`config.mk`:
```
export PLATFORM = asap7
export DESIGN_NAME = control_unit_fsm
export DESIGN_NICKNAME = d
export VERILOG_FILES = /design/src/rtl/cpu_pkg.sv /design/src/rtl/control_unit_fsm_decoder.sv /design/src/rtl/control_unit_fsm.sv
export SDC_FILE = /design/constraint.sdc
export NUM_CORES = 1
export LEC_CHECK = 0
export BUFFER_PORTS_ARGS = -buffer_cell BUFx2_ASAP7_75t_R
export CORE_MARGIN = 0.5
export CORE_UTILIZATION = 46
export CORNER = TC
export DETAILED_ROUTE_END_ITERATION = 7
export PLACE_DENSITY = 0.77
export SLEW_MARGIN = 20
export SYNTH_ARGS = -nofsm -noshare
export SYNTH_HDL_FRONTEND = slang
export SYNTH_SLANG_ARGS = --single-unit
```
`constraint.sdc`:
```
# times in ps, capacitances in fF
create_clock -name clk -period 250 [get_ports clk]
set_input_delay 0 -clock clk [delete_from_list [all_inputs] [get_ports clk]]
set_output_delay 0 -clock clk [all_outputs]
set_load 1 [all_outputs]
```
`src/rtl/cpu_pkg.sv`:
```
// Shared definitions for the control unit: opcode map, instruction classes,
// write-data source selects, FSM state encoding and the control-strobe bundle.
package cpu_pkg;

  localparam logic [5:0] OP_J    = 6'b110000;
  localparam logic [5:0] OP_JZ   = 6'b110001;
  localparam logic [5:0] OP_JNZ  = 6'b110010;
  localparam logic [5:0] OP_JAL  = 6'b110011;
  localparam logic [5:0] OP_RET  = 6'b110100;
  localparam logic [5:0] OP_IN   = 6'b110101;
  localparam logic [5:0] OP_OUT  = 6'b110110;
  localparam logic [5:0] OP_HALT = 6'b111111;

  localparam logic       CLS_ALU  = 1'b0;
  localparam logic [1:0] CLS_LI   = 2'b10;
  localparam logic [1:0] CLS_CTRL = 2'b11;

  localparam logic [1:0] SEL_ALU   = 2'b00;
  localparam logic [1:0] SEL_PORT  = 2'b01;
  localparam logic [1:0] SEL_STACK = 2'b10;
  localparam logic [1:0] SEL_IMM   = 2'b11;

  typedef enum logic [1:0] {
    ST_BOOT  = 2'b00,
    ST_EXEC  = 2'b01,
    ST_FLUSH = 2'b10,
    ST_HALT  = 2'b11
  } state_t;

  typedef struct packed {
    logic       s_inc;
    logic       s_if_return;
    logic       we3;
    logic       wez;
    logic       s_we_port;
    logic       s_we_stack;
    logic       s_jalret;
    logic [2:0] op_alu;
    logic [1:0] sel_inputs;
  } ctrl_t;

  // Quiet bundle: sequential fetch, nothing written.
  localparam ctrl_t CTRL_IDLE = '{
    s_inc:       1'b1,
    s_if_return: 1'b0,
    we3:         1'b0,
    wez:         1'b0,
    s_we_port:   1'b0,
    s_we_stack:  1'b0,
    s_jalret:    1'b0,
    op_alu:      3'b000,
    sel_inputs:  SEL_ALU
  };

endpackage

```
`src/rtl/control_unit_fsm_decoder.sv`:
```
// Pure combinational opcode/z decode into datapath strobes, plus flags telling
// the FSM whether the instruction redirects the PC or halts the core.
module opcode_decoder
  import cpu_pkg::*;
(
  input  logic [5:0] opcode,
  input  logic       z,
  output ctrl_t      ctrl,
  output logic       taken,
  output logic       is_halt
);

  // Decode opcode into strobes; unlisted control codes fall through as NOP.
  always_comb begin
    ctrl    = CTRL_IDLE;
    taken   = 1'b0;
    is_halt = 1'b0;
    if (opcode[5] == CLS_ALU) begin
      ctrl.op_alu     = opcode[4:2];
      ctrl.we3        = 1'b1;
      ctrl.wez        = 1'b1;
      ctrl.sel_inputs = SEL_ALU;
    end else if (opcode[5:4] == CLS_LI) begin
      ctrl.we3        = 1'b1;
      ctrl.sel_inputs = SEL_IMM;
    end else begin
      case (opcode)
        OP_J: begin
          ctrl.s_inc = 1'b0;
          taken      = 1'b1;
        end
        OP_JZ: begin
          ctrl.s_inc = ~z;
          taken      = z;
        end
        OP_JNZ: begin
          ctrl.s_inc = z;
          taken      = ~z;
        end
        OP_JAL: begin
          ctrl.s_inc      = 1'b0;
          ctrl.s_we_stack = 1'b1;
          ctrl.s_jalret   = 1'b1;
          taken           = 1'b1;
        end
        OP_RET: begin
          ctrl.s_inc       = 1'b0;
          ctrl.s_if_return = 1'b1;
          ctrl.s_we_stack  = 1'b1;
          ctrl.s_jalret    = 1'b0;
          taken            = 1'b1;
        end
        OP_IN: begin
          ctrl.we3        = 1'b1;
          ctrl.sel_inputs = SEL_PORT;
        end
        OP_OUT: begin
          ctrl.s_we_port = 1'b1;
        end
        OP_HALT: begin
          ctrl.s_inc = 1'b0;
          is_halt    = 1'b1;
        end
        default: begin
          ctrl = CTRL_IDLE;
        end
      endcase
    end
  end

endmodule

```
`src/rtl/control_unit_fsm.sv`:
```
// Control unit: gates decoded strobes through a BOOT/EXEC/FLUSH/HALT FSM that
// hides the registered program-memory read, and counts retired instructions.
module control_unit_fsm
  import cpu_pkg::*;
#(
  parameter int CNT_W = 16
) (
  input  logic             clk,
  input  logic             reset,
  input  logic [5:0]       opcode,
  input  logic             z,
  input  logic             resume,
  output logic             s_inc,
  output logic             s_if_return,
  output logic             we3,
  output logic             wez,
  output logic             s_we_port,
  output logic             s_we_stack,
  output logic             s_jalret,
  output logic [2:0]       op_alu,
  output logic [1:0]       sel_inputs,
  output logic             halted,
  output logic [CNT_W-1:0] retired
);

  state_t     state;
  state_t     state_next;
  ctrl_t      dec_ctrl;
  ctrl_t      ctrl;
  logic       dec_taken;
  logic       dec_halt;

  opcode_decoder u_dec (
    .opcode  (opcode),
    .z       (z),
    .ctrl    (dec_ctrl),
    .taken   (dec_taken),
    .is_halt (dec_halt)
  );

  // State register.
  always_ff @(posedge clk or posedge reset) begin
    if (reset) begin
      state <= ST_BOOT;
    end else begin
      state <= state_next;
    end
  end

  // Next state and strobe gating; only EXEC lets the decoder reach the datapath.
  always_comb begin
    state_next = state;
    ctrl       = CTRL_IDLE;
    halted     = 1'b0;
    case (state)
      ST_BOOT: begin
        state_next = ST_EXEC;
      end
      ST_EXEC: begin
        ctrl = dec_ctrl;
        if (dec_halt) begin
          state_next = ST_HALT;
        end else if (dec_taken) begin
          state_next = ST_FLUSH;
        end else begin
          state_next = ST_EXEC;
        end
      end
      ST_FLUSH: begin
        state_next = ST_EXEC;
      end
      ST_HALT: begin
        ctrl.s_inc = 1'b0;
        halted     = 1'b1;
        if (resume) begin
          state_next = ST_FLUSH;
        end else begin
          state_next = ST_HALT;
        end
      end
      default: begin
        state_next = ST_BOOT;
      end
    endcase
  end

  // Retired-instruction counter; bubbles and halt cycles are not counted.
  always_ff @(posedge clk or posedge reset) begin
    if (reset) begin
      retired <= {CNT_W{1'b0}};
    end else if (state == ST_EXEC) begin
      retired <= retired + {{(CNT_W-1){1'b0}}, 1'b1};
    end else begin
      retired <= retired;
    end
  end

  assign s_inc       = ctrl.s_inc;
  assign s_if_return = ctrl.s_if_return;
  assign we3         = ctrl.we3;
  assign wez         = ctrl.wez;
  assign s_we_port   = ctrl.s_we_port;
  assign s_we_stack  = ctrl.s_we_stack;
  assign s_jalret    = ctrl.s_jalret;
  assign op_alu      = ctrl.op_alu;
  assign sel_inputs  = ctrl.sel_inputs;

endmodule

```
==> run_results.csv, run 1 <==
group,metric,value,unit
layout,multiInputGateArea,7.23,um2
critical_path,worstPathArrival,270,ps
placement,dp_slack,6.27,ps
grt,grtUsageTotal,7.60,%
yosys,synth_seq_cells,18,
critical_path,cp_num_cells,3,
layout,num_antenna_cells,0,
critical_path,rr_worst_depth,3,
detailed_routing,drt_iter0_drc,1,
detailed_routing,routed.top_layer,"M5",
detailed_routing,wl_m2,94,um
grt,grt_max_degree,19,
floorplan,dieArea,46.3,um2
placement,dp_hpwl,219,um
power,fin_total_pwr,334,uW
placement,numPlacedInstances,215,
critical_path,cp_max_fo,12,
detailed_routing,wl_m4,13,um
detailed_routing,wl_m3,135,um
timing,rsz0062_at_grt,"false",
detailed_routing,wl,263,um
yosys,syn_inst,110,
cts,cts_made_buffers,3,
power,peakVddDrop,12100,uV
cts,clk_latency,44,ps
timing,skew,3.91,ps
detailed_routing,routedWlPerCell,1.18,um
detailed_routing,ant_nets,0,
critical_path,crit_chain,"OR5x2, OR4x1, XNOR2x2",
min_path,hp-class,"primary input to async pin",
critical_path,r2r-start,"retired[2]$_DFFE_PP0P_",
critical_path,required,279,ps
timing,setup_ws,9.37,ps
yosys,syn_area_per_cell,0.141,um2
power,powerDensity,15600,nW/um2
critical_path,cpLargestDelayFamily,"simple AND/OR/NAND/NOR gates",
grt,grt_pass1_wl,432,um
yosys,synth_area_leaders,"DFFASRHQNx1, XNOR2x1, INVx1, OR3x1, XNOR2x2",
yosys,netlist-cell-type-count,22,
floorplan,ioPinCount,39,
layout,fin_cells,222,
timing,period_share,96.3,%
layout,area_growth,37.9,%
floorplan,chipHeight,6.80,um
detailed_routing,drt_first_pass_iters,2,
placement,gp_congestion,0.478,
critical_path,reg2reg_to,"retired[8]$_DFFE_PP0P_",
timing,finalHoldViolations,0,
floorplan,core_area,32.5,um2
layout,regArea,6.82,um2
grt,grt_overflow,0,
grt,grt_pass1_vias,1142,
floorplan,row_count,21,
critical_path,slowest_delay,81,ps
timing,finalSetupTns,0,ps
cts,clockBufferDepth,2,
yosys,seq_area_frac_synth,44.1,%
power,power.leakage,16.3,nW
cts,cts.sinks,18,
timing,fin_crit,241,ps
timing,slew-limit-headroom,51.5,%
critical_path,startpoint,"retired[2]$_DFFE_PP0P_",
critical_path,critPathKind,"flip-flop to flip-flop",
cts,cts_tree,"done",
cts,path_clk_slew,30,ps
floorplan,initial_core_util,47.7,%
critical_path,crit_slowest_cell,"OR5x2",
job,maxCapViolCount,0,
yosys,synth_flop_cell,"DFFASRHQNx1",
layout,n_fill_cell,174,
yosys,netlist_area,15.5,um2
cts,postCtsSetupBuffers,0,
yosys,synth_top_area_share,44.1,%
timing,tightest_slew,155,ps
outcome,status,"completed",
layout,drive_above_1_share,42.8,%
critical_path,critPathCapture,"retired[8]$_DFFE_PP0P_",
critical_path,path_buf_inv,0,
detailed_routing,drc_errors,0,
cts,ctsRootBufferMaster,"BUFx2",
detailed_routing,via_per_inst,5.29,
yosys,ys_warn_count,1,
yosys,yosysMostFrequentCell,"INVx1",
critical_path,r2r_setup_slack,9,ps
placement,io_buffers,38,
layout,final_nets,192,
yosys,synth_area_leader_cell,"DFFASRHQNx1",
timing,slew_violations,0,
detailed_routing,dr_total_vias,1174,
critical_path,endpoint_kind,"flip-flop",
cts,cts_max_level,1,
timing,fmax,4160,MHz
timing,setup_violations,0,
floorplan,die_w,6.80,um
critical_path,startpoint_type,"flip-flop",
yosys,async_reset_ff_share,100,%
yosys,yosys-top-cells-count,"INVx1, DFFASRHQNx1, OR3x1",
## registers in the layout, indices dropped and copies added, names as in the netlist
register,count
state,2
retired,16
## stage by stage
stage	cell area (um2)	hold slack, ps	utilization, %
floorplan	16.2	-3.36	-
global placement	20.8	13.7	64.1
detailed placement	20.8	14.0	64.1
CTS	21.3	4.86	65.7
global route	21.3	6.82	65.8
finish	21.3	3.74	65.8
## layout by cell type (no fill, tap or decap)
cell type / instances
AND4x1: 4
OA211x2: 1
AOI221x1: 1
AO21x1: 1
BUFx2: 45
INVx1: 23
AND3x1: 4
INVx2: 2
NAND2x1: 3
OR4x1: 3
AND2x2: 8
OR5x2: 1
BUFx3: 10
NOR2x1: 3
OAI21x1: 6
XNOR2x2: 5
XNOR2x1: 8
TIEHIx1: 18
OR2x2: 2
AOI22x1: 1
DFFASRHQNx1: 18
OR3x1: 10
OA21x2: 3
## area by class of cell
cell class / instances / share of cell area, %
tap: 42 / 5.74
multi-input combinational: 64 / 33.9
timing repair buffer: 52 / 18.4
sequential: 18 / 32.0
inverter: 25 / 5.26
tie: 18 / 3.69
clock buffer: 3 / 1.02
## what timing repair did
action	in CTS	in global routing
resized for setup	1	1
endpoints found under the hold margin	19	0
endpoints found under the setup margin	2	1
hold buffers	4	0
## how the worst min path moves through the flow
stage	start	to	slack (ps)	cells after the start
2_1_floorplan	resume	state[0]$_DFF_PP0_	-3	1
3_3_place_gp	resume	state[0]$_DFF_PP0_	14	2
3_5_place_dp	resume	state[0]$_DFF_PP0_	14	2
4_1_cts	reset	retired[7]$_DFFE_PP0P_	5	3
5_1_grt	resume	state[0]$_DFF_PP0_	7	5
6_report	reset	retired[4]$_DFFE_PP0P_	4	3
## layer usage
layer | vias to the layer above | global-route usage [%]
M1 | 460 | -
M2 | 623 | 15.2
M3 | 60 | 16.2
M4 | 31 | 2.10
M5 | 0 | 3.80
M6 | 0 | 0
M7 | - | 0
## logic make-up (layout without fill, tap and decap cells)
family,count (synthesis),count (layout),share of synthesized area (%)
xor+xnor,13,13,14.2
flops,18,18,44.1
compound gates,13,13,10.1
buf+inv,27,80,9.04
simple gates,38,38,22.3
other cells,1,18,0.282
## worst register-to-register path, stage delays in order, from the launching register on
cell and delay (ps):
DFFASRHQNx1 66, OR5x2 81, OR4x1 49, XNOR2x2 30
## where the power goes
group | internal [mW] | switching [mW] | total [mW]
sequential | 0.0950 | 0.0113 | 0.106
clock | 0.0126 | 0.0245 | 0.0371
combinational | 0.103 | 0.0877 | 0.190
No activity file was read; power rests on OpenSTA's default activity.
==> run 2: changes to the inputs <==
--- a/config.mk
+++ b/config.mk
@@ -10,7 +10,7 @@
 export CORE_UTILIZATION = 46
 export CORNER = TC
 export DETAILED_ROUTE_END_ITERATION = 7
-export PLACE_DENSITY = 0.77
+export PLACE_DENSITY = 0.89
 export SLEW_MARGIN = 20
 export SYNTH_ARGS = -nofsm -noshare
 export SYNTH_HDL_FRONTEND = slang
==> run_results.csv, run 2 (synthesized netlist as in run 1, its figures left out) <==
group,metric,value,unit
floorplan,dieArea,46.3,um2
detailed_routing,ant_nets,0,
cts,clk_latency,45,ps
timing,finalSetupTns,0,ps
layout,final_cell_mix,"BUFx2, INVx1, DFFASRHQNx1, TIEHIx1",
detailed_routing,drt_iter0_drc,21,
power,powerDensity,16300,nW/um2
critical_path,worstPathArrival,241,ps
outcome,status,"completed",
power,power.leakage,16.6,nW
detailed_routing,dr_total_vias,1186,
timing,setup_violations,0,
critical_path,critPathKind,"flip-flop to output port",
detailed_routing,drt_first_pass_iters,2,
layout,top_register,"retired",
timing,rsz0062_at_grt,"false",
grt,grt_max_degree,19,
placement,dp_slack,8.97,ps
timing,skew,3.44,ps
critical_path,startpoint_type,"flip-flop",
detailed_routing,via_per_inst,5.32,
timing,setup_ws,9.44,ps
cts,cts_tree,"done",
job,maxCapViolCount,0,
critical_path,rr_worst_depth,4,
critical_path,crit_slowest_cell,"DFFASRHQNx1",
placement,io_buffers,38,
layout,final_common_cell,"BUFx2",
timing,slew_violations,0,
timing,finalHoldViolations,0,
timing,fmax,4160,MHz
placement,gp_congestion,0.545,
detailed_routing,wl,278,um
detailed_routing,drc_errors,0,
timing,period_share,96.2,%
cts,cts_made_buffers,3,
floorplan,initial_core_util,47.7,%
critical_path,path_buf_inv,3,
layout,area_growth,39.4,%
grt,grtUsageTotal,8.51,%
placement,dp_hpwl,235,um
critical_path,r2r-start,"state[1]$_DFF_PP0_",
power,peakVddDrop,10400,uV
critical_path,endpoint_kind,"output port",
cts,clockBufferDepth,2,
critical_path,r2r_setup_slack,11,ps
critical_path,reg2reg_to,"retired[8]$_DFFE_PP0P_",
critical_path,slowest_delay,67,ps
cts,postCtsSetupBuffers,0,
min_path,hp-class,"primary input to async pin",
layout,num_antenna_cells,0,
cts,ctsRootBufferMaster,"BUFx2",
critical_path,cp_max_fo,5,
grt,grt_overflow,0,
layout,final_nets,192,
critical_path,crit_chain,"BUFx3, INVx2, NAND2x2, NOR2x1, AND4x1, BUFx2",
layout,drive_above_1_share,43.6,%
timing,hold_ws,2.60,ps
floorplan,row_count,21,
floorplan,die_w,6.80,um
timing,fin_crit,241,ps
layout,largest_reg_flops,16,
critical_path,required,250,ps
cts,cts.sinks,18,
floorplan,ioPinCount,39,
timing,slew-limit-headroom,54.0,%
floorplan,core_area,32.5,um2
cts,path_clk_slew,31,ps
layout,top_regs,"retired: 16 flops, state: 2 flops",
timing,tightest_slew,147,ps
cts,cts_max_level,1,
floorplan,chipHeight,6.80,um
grt,grt_pass1_vias,1172,
grt,grt_pass1_wl,482,um
critical_path,cpLargestDelayFamily,"flip-flops",
detailed_routing,routedWlPerCell,1.25,um
==> run 2: cell types whose count changed in the layout (fill, tap and decap cells not counted), sizes merged <==
cell,before,now
BUF,55,56
==> run 2: routing by layer <==
layer	GRT usage (%)	routed length, um	up-vias
M1	-	-	459
M2	16.7	90	628
M3	18.9	156	81
M4	2.10	20	18
M5	3.90	12	0
M6	0	0	0
M7	0	0	-
==> run 2: how the worst max path moves through the flow <==
stage | startpoint | endpoint | slack [ps] | cells after the start
final | state[0]$_DFF_PP0_ | s_we_port | 9 | 6
after global routing | state[0]$_DFF_PP0_ | s_if_return | 0.6 | 6
after CTS | state[1]$_DFF_PP0_ | retired[8]$_DFFE_PP0P_ | 4 | 4
after detailed placement | state[1]$_DFF_PP0_ | retired[8]$_DFFE_PP0P_ | 9 | 4
after global placement | retired[2]$_DFFE_PP0P_ | retired[8]$_DFFE_PP0P_ | 15 | 3
after floorplan | retired[4]$_DFFE_PP0P_ | retired[12]$_DFFE_PP0P_ | 9 | 4
==> run 2: stage by stage <==
step                cell area [um2]  instances  util, %  total power [mW]
floorplan                      16.2        127        -             0.233
CTS                            21.5        223     66.3             0.351
global route                   21.6        223     66.5             0.366
global placement               20.8        215     64.1             0.294
finish                         21.6        223     66.5             0.353
detailed placement             20.8        215     64.1             0.298
==> run 2: tightest hold or removal path: cells and delay by family <==
kind / cells / cell delay [ps]
buf+inv: 3 / 90
==> run 2: report_power, final <==
part / switching [mW] / internal, mW / leakage (nW)
Clock: 0.0261 / 0.0258 / 0.443
Combinational: 0.0910 / 0.103 / 13.3
Sequential: 0.0114 / 0.0949 / 2.84
Total: 0.129 / 0.224 / 16.6
==> run 2: layout make-up <==
type,instances,area [um2]
Sequential cell,18,6.82
Inverter,25,1.12
Tap cell,42,1.22
Timing Repair Buffer,52,3.94
Multi-Input combinational cell,64,7.29
Tie cell,18,0.787
Fill cell,168,10.9
Clock buffer,4,0.394
==> run 2: repair_timing <==
item                                   in CTS  in global routing
endpoints found under the hold margin      19                  0
gates resized for setup                     1                  2
pin swaps                                   0                  1
setup endpoints to repair                   2                  3
gates cloned                                0                  0
hold buffers                                4                  0
==> run 3: changes to the inputs <==
--- a/config.mk
+++ b/config.mk
@@ -6,9 +6,11 @@
 export NUM_CORES = 1
 export LEC_CHECK = 0
 export BUFFER_PORTS_ARGS = -buffer_cell BUFx2_ASAP7_75t_R
+export CORE_ASPECT_RATIO = 0.8
 export CORE_MARGIN = 0.5
 export CORE_UTILIZATION = 46
 export CORNER = TC
+export CTS_CLUSTER_DIAMETER = 15
 export DETAILED_ROUTE_END_ITERATION = 7
 export PLACE_DENSITY = 0.89
 export SLEW_MARGIN = 20
==> run_results.csv, run 3 (synthesized netlist as in run 1, its figures left out) <==
group,metric,value,unit
critical_path,endpoint_kind,"flip-flop",
grt,use_m4,3.03,%
timing,slew_violations,0,
detailed_routing,routedWlPerCell,1.25,um
cts,path_clk_slew,31,ps
cts,postCtsSetupBuffers,0,
timing,fmax,4110,MHz
layout,final_common_cell,"BUFx2",
detailed_routing,wl_m4,23,um
power,power.leakage,16.6,nW
grt,grt_pass1_wl,459,um
cts,cts_max_level,1,
power,powerDensity,16400,nW/um2
placement,io_buffers,38,
layout,fin_util,65.1,%
layout,final_cell_mix,"BUFx2, INVx1, DFFASRHQNx1, TIEHIx1",
detailed_routing,dr_total_vias,1195,
timing,setup_ws,6.57,ps
placement,dp_slack,13.2,ps
grt,grt_overflow,0,
layout,top_regs,"retired: 16 flops, state: 2 flops",
detailed_routing,drt_iter0_drc,6,
layout,largest_reg_flops,16,
grt,busiest_layer,"M2",
critical_path,path_buf_inv,0,
detailed_routing,drt_first_pass_iters,2,
timing,setup_violations,0,
detailed_routing,ant_nets,0,
job,maxCapViolCount,0,
timing,tightest_slew,150,ps
layout,fin_area,21.4,um2
critical_path,critPathKind,"flip-flop to flip-flop",
grt,m2_usage,17.0,%
cts,cts_tree,"done",
floorplan,chipHeight,6.19,um
timing,rsz0062_at_grt,"false",
floorplan,initial_core_util,47.0,%
grt,grt_max_degree,19,
cts,cts.sinks,18,
floorplan,die_w,7.49,um
floorplan,core_area,33.0,um2
layout,n_fill_cell,177,
detailed_routing,wl_m3,141,um
detailed_routing,wl,274,um
layout,final_nets,192,
detailed_routing,drc_errors,0,
layout,drive_above_1_share,43.1,%
layout,area_growth,38.5,%
grt,globalRoutem3Util,16.1,%
timing,slew-limit-headroom,53.1,%
grt,grtUsageTotal,7.79,%
critical_path,startpoint_type,"flip-flop",
power,peakVddDrop,4590,uV
critical_path,worstPathArrival,273,ps
placement,gp_congestion,0.510,
timing,finalHoldViolations,0,
critical_path,required,280,ps
detailed_routing,via_per_inst,5.46,
cts,ctsRootBufferMaster,"BUFx2",
timing,skew,3.35,ps
critical_path,cp_max_fo,11,
cts,clockBufferDepth,2,
min_path,hp-class,"primary input to async pin",
layout,num_antenna_cells,0,
timing,period_share,97.4,%
timing,fin_crit,243,ps
cts,cts_made_buffers,3,
floorplan,dieArea,46.3,um2
timing,finalSetupTns,0,ps
layout,top_register,"retired",
outcome,status,"completed",
critical_path,crit_slowest_cell,"OR5x1",
critical_path,cpLargestDelayFamily,"simple AND/OR/NAND/NOR gates",
detailed_routing,wl_m2,94,um
placement,dpl-instance-area,20.7,um2
grt,grt_pass1_vias,1154,
floorplan,row_count,19,
critical_path,crit_chain,"OR5x1, OR4x1, XNOR2x2",
floorplan,ioPinCount,39,
critical_path,slowest_delay,81,ps
placement,dp_hpwl,226,um
cts,clk_latency,45,ps
## run 3: area by class of cell
cell class	count	area, um2	area share (%)
Clock buffer	4	0.394	1.84
Sequential cell	18	6.82	31.8
Inverter	25	1.12	5.23
Tie cell	18	0.787	3.67
Tap cell	38	1.11	5.17
Timing Repair Buffer	52	3.94	18.4
Multi-Input combinational cell	64	7.28	33.9
## run 3: path summary, 6_finish.rpt
path / from / end / slack, ps / depth (start not counted)
min in group clk: opcode[0] / state[0]$_DFF_PP0_ / 6 / 4
setup reg to reg: retired[2]$_DFFE_PP0P_ / retired[8]$_DFFE_PP0P_ / 7 / 3
max in group asynchronous: reset / retired[15]$_DFFE_PP0P_ / 218 / 3
setup / recovery: retired[2]$_DFFE_PP0P_ / retired[8]$_DFFE_PP0P_ / 7 / 3
hold / removal: reset / retired[3]$_DFFE_PP0P_ / 3 / 3
hold reg to reg: retired[15]$_DFFE_PP0P_ / retired[15]$_DFFE_PP0P_ / 65 / 2
## run 3: repair_timing
item,CTS,global route
pin swaps,0,1
resized for setup,1,1
setup endpoints to repair,2,2
endpoints found under the hold margin,19,0
hold buffers,4,0
## run 3: through the flow
stage,power [mW],std cells,hold slack [ps]
2_1_floorplan,0.233,127,-3.36
3_3_place_gp,0.294,211,13.8
3_5_place_dp,0.297,211,14.0
4_1_cts,0.351,219,3.35
5_1_grt,0.365,219,5.24
6_report,0.351,219,3.28
## run 3: where the power goes
part / total, mW / switching, mW / leakage, nW / internal [mW]
logic: 0.193 / 0.0901 / 13.3 / 0.103
registers: 0.106 / 0.0115 / 2.84 / 0.0949
clock network: 0.0518 / 0.0260 / 0.443 / 0.0258
## run 3: routing by layer
layer | part of all wire, % | up-vias
M4 | 8.4 | 32
M6 | 0 | 0
M2 | 34 | 629
M7 | 0 | -
M1 | - | 461
M3 | 51 | 73
M5 | 5.5 | 0
## run 3: worst min-delay path, stage by stage
cell	delay [ps]
BUFx2	15
BUFx2	17
INVx1	59
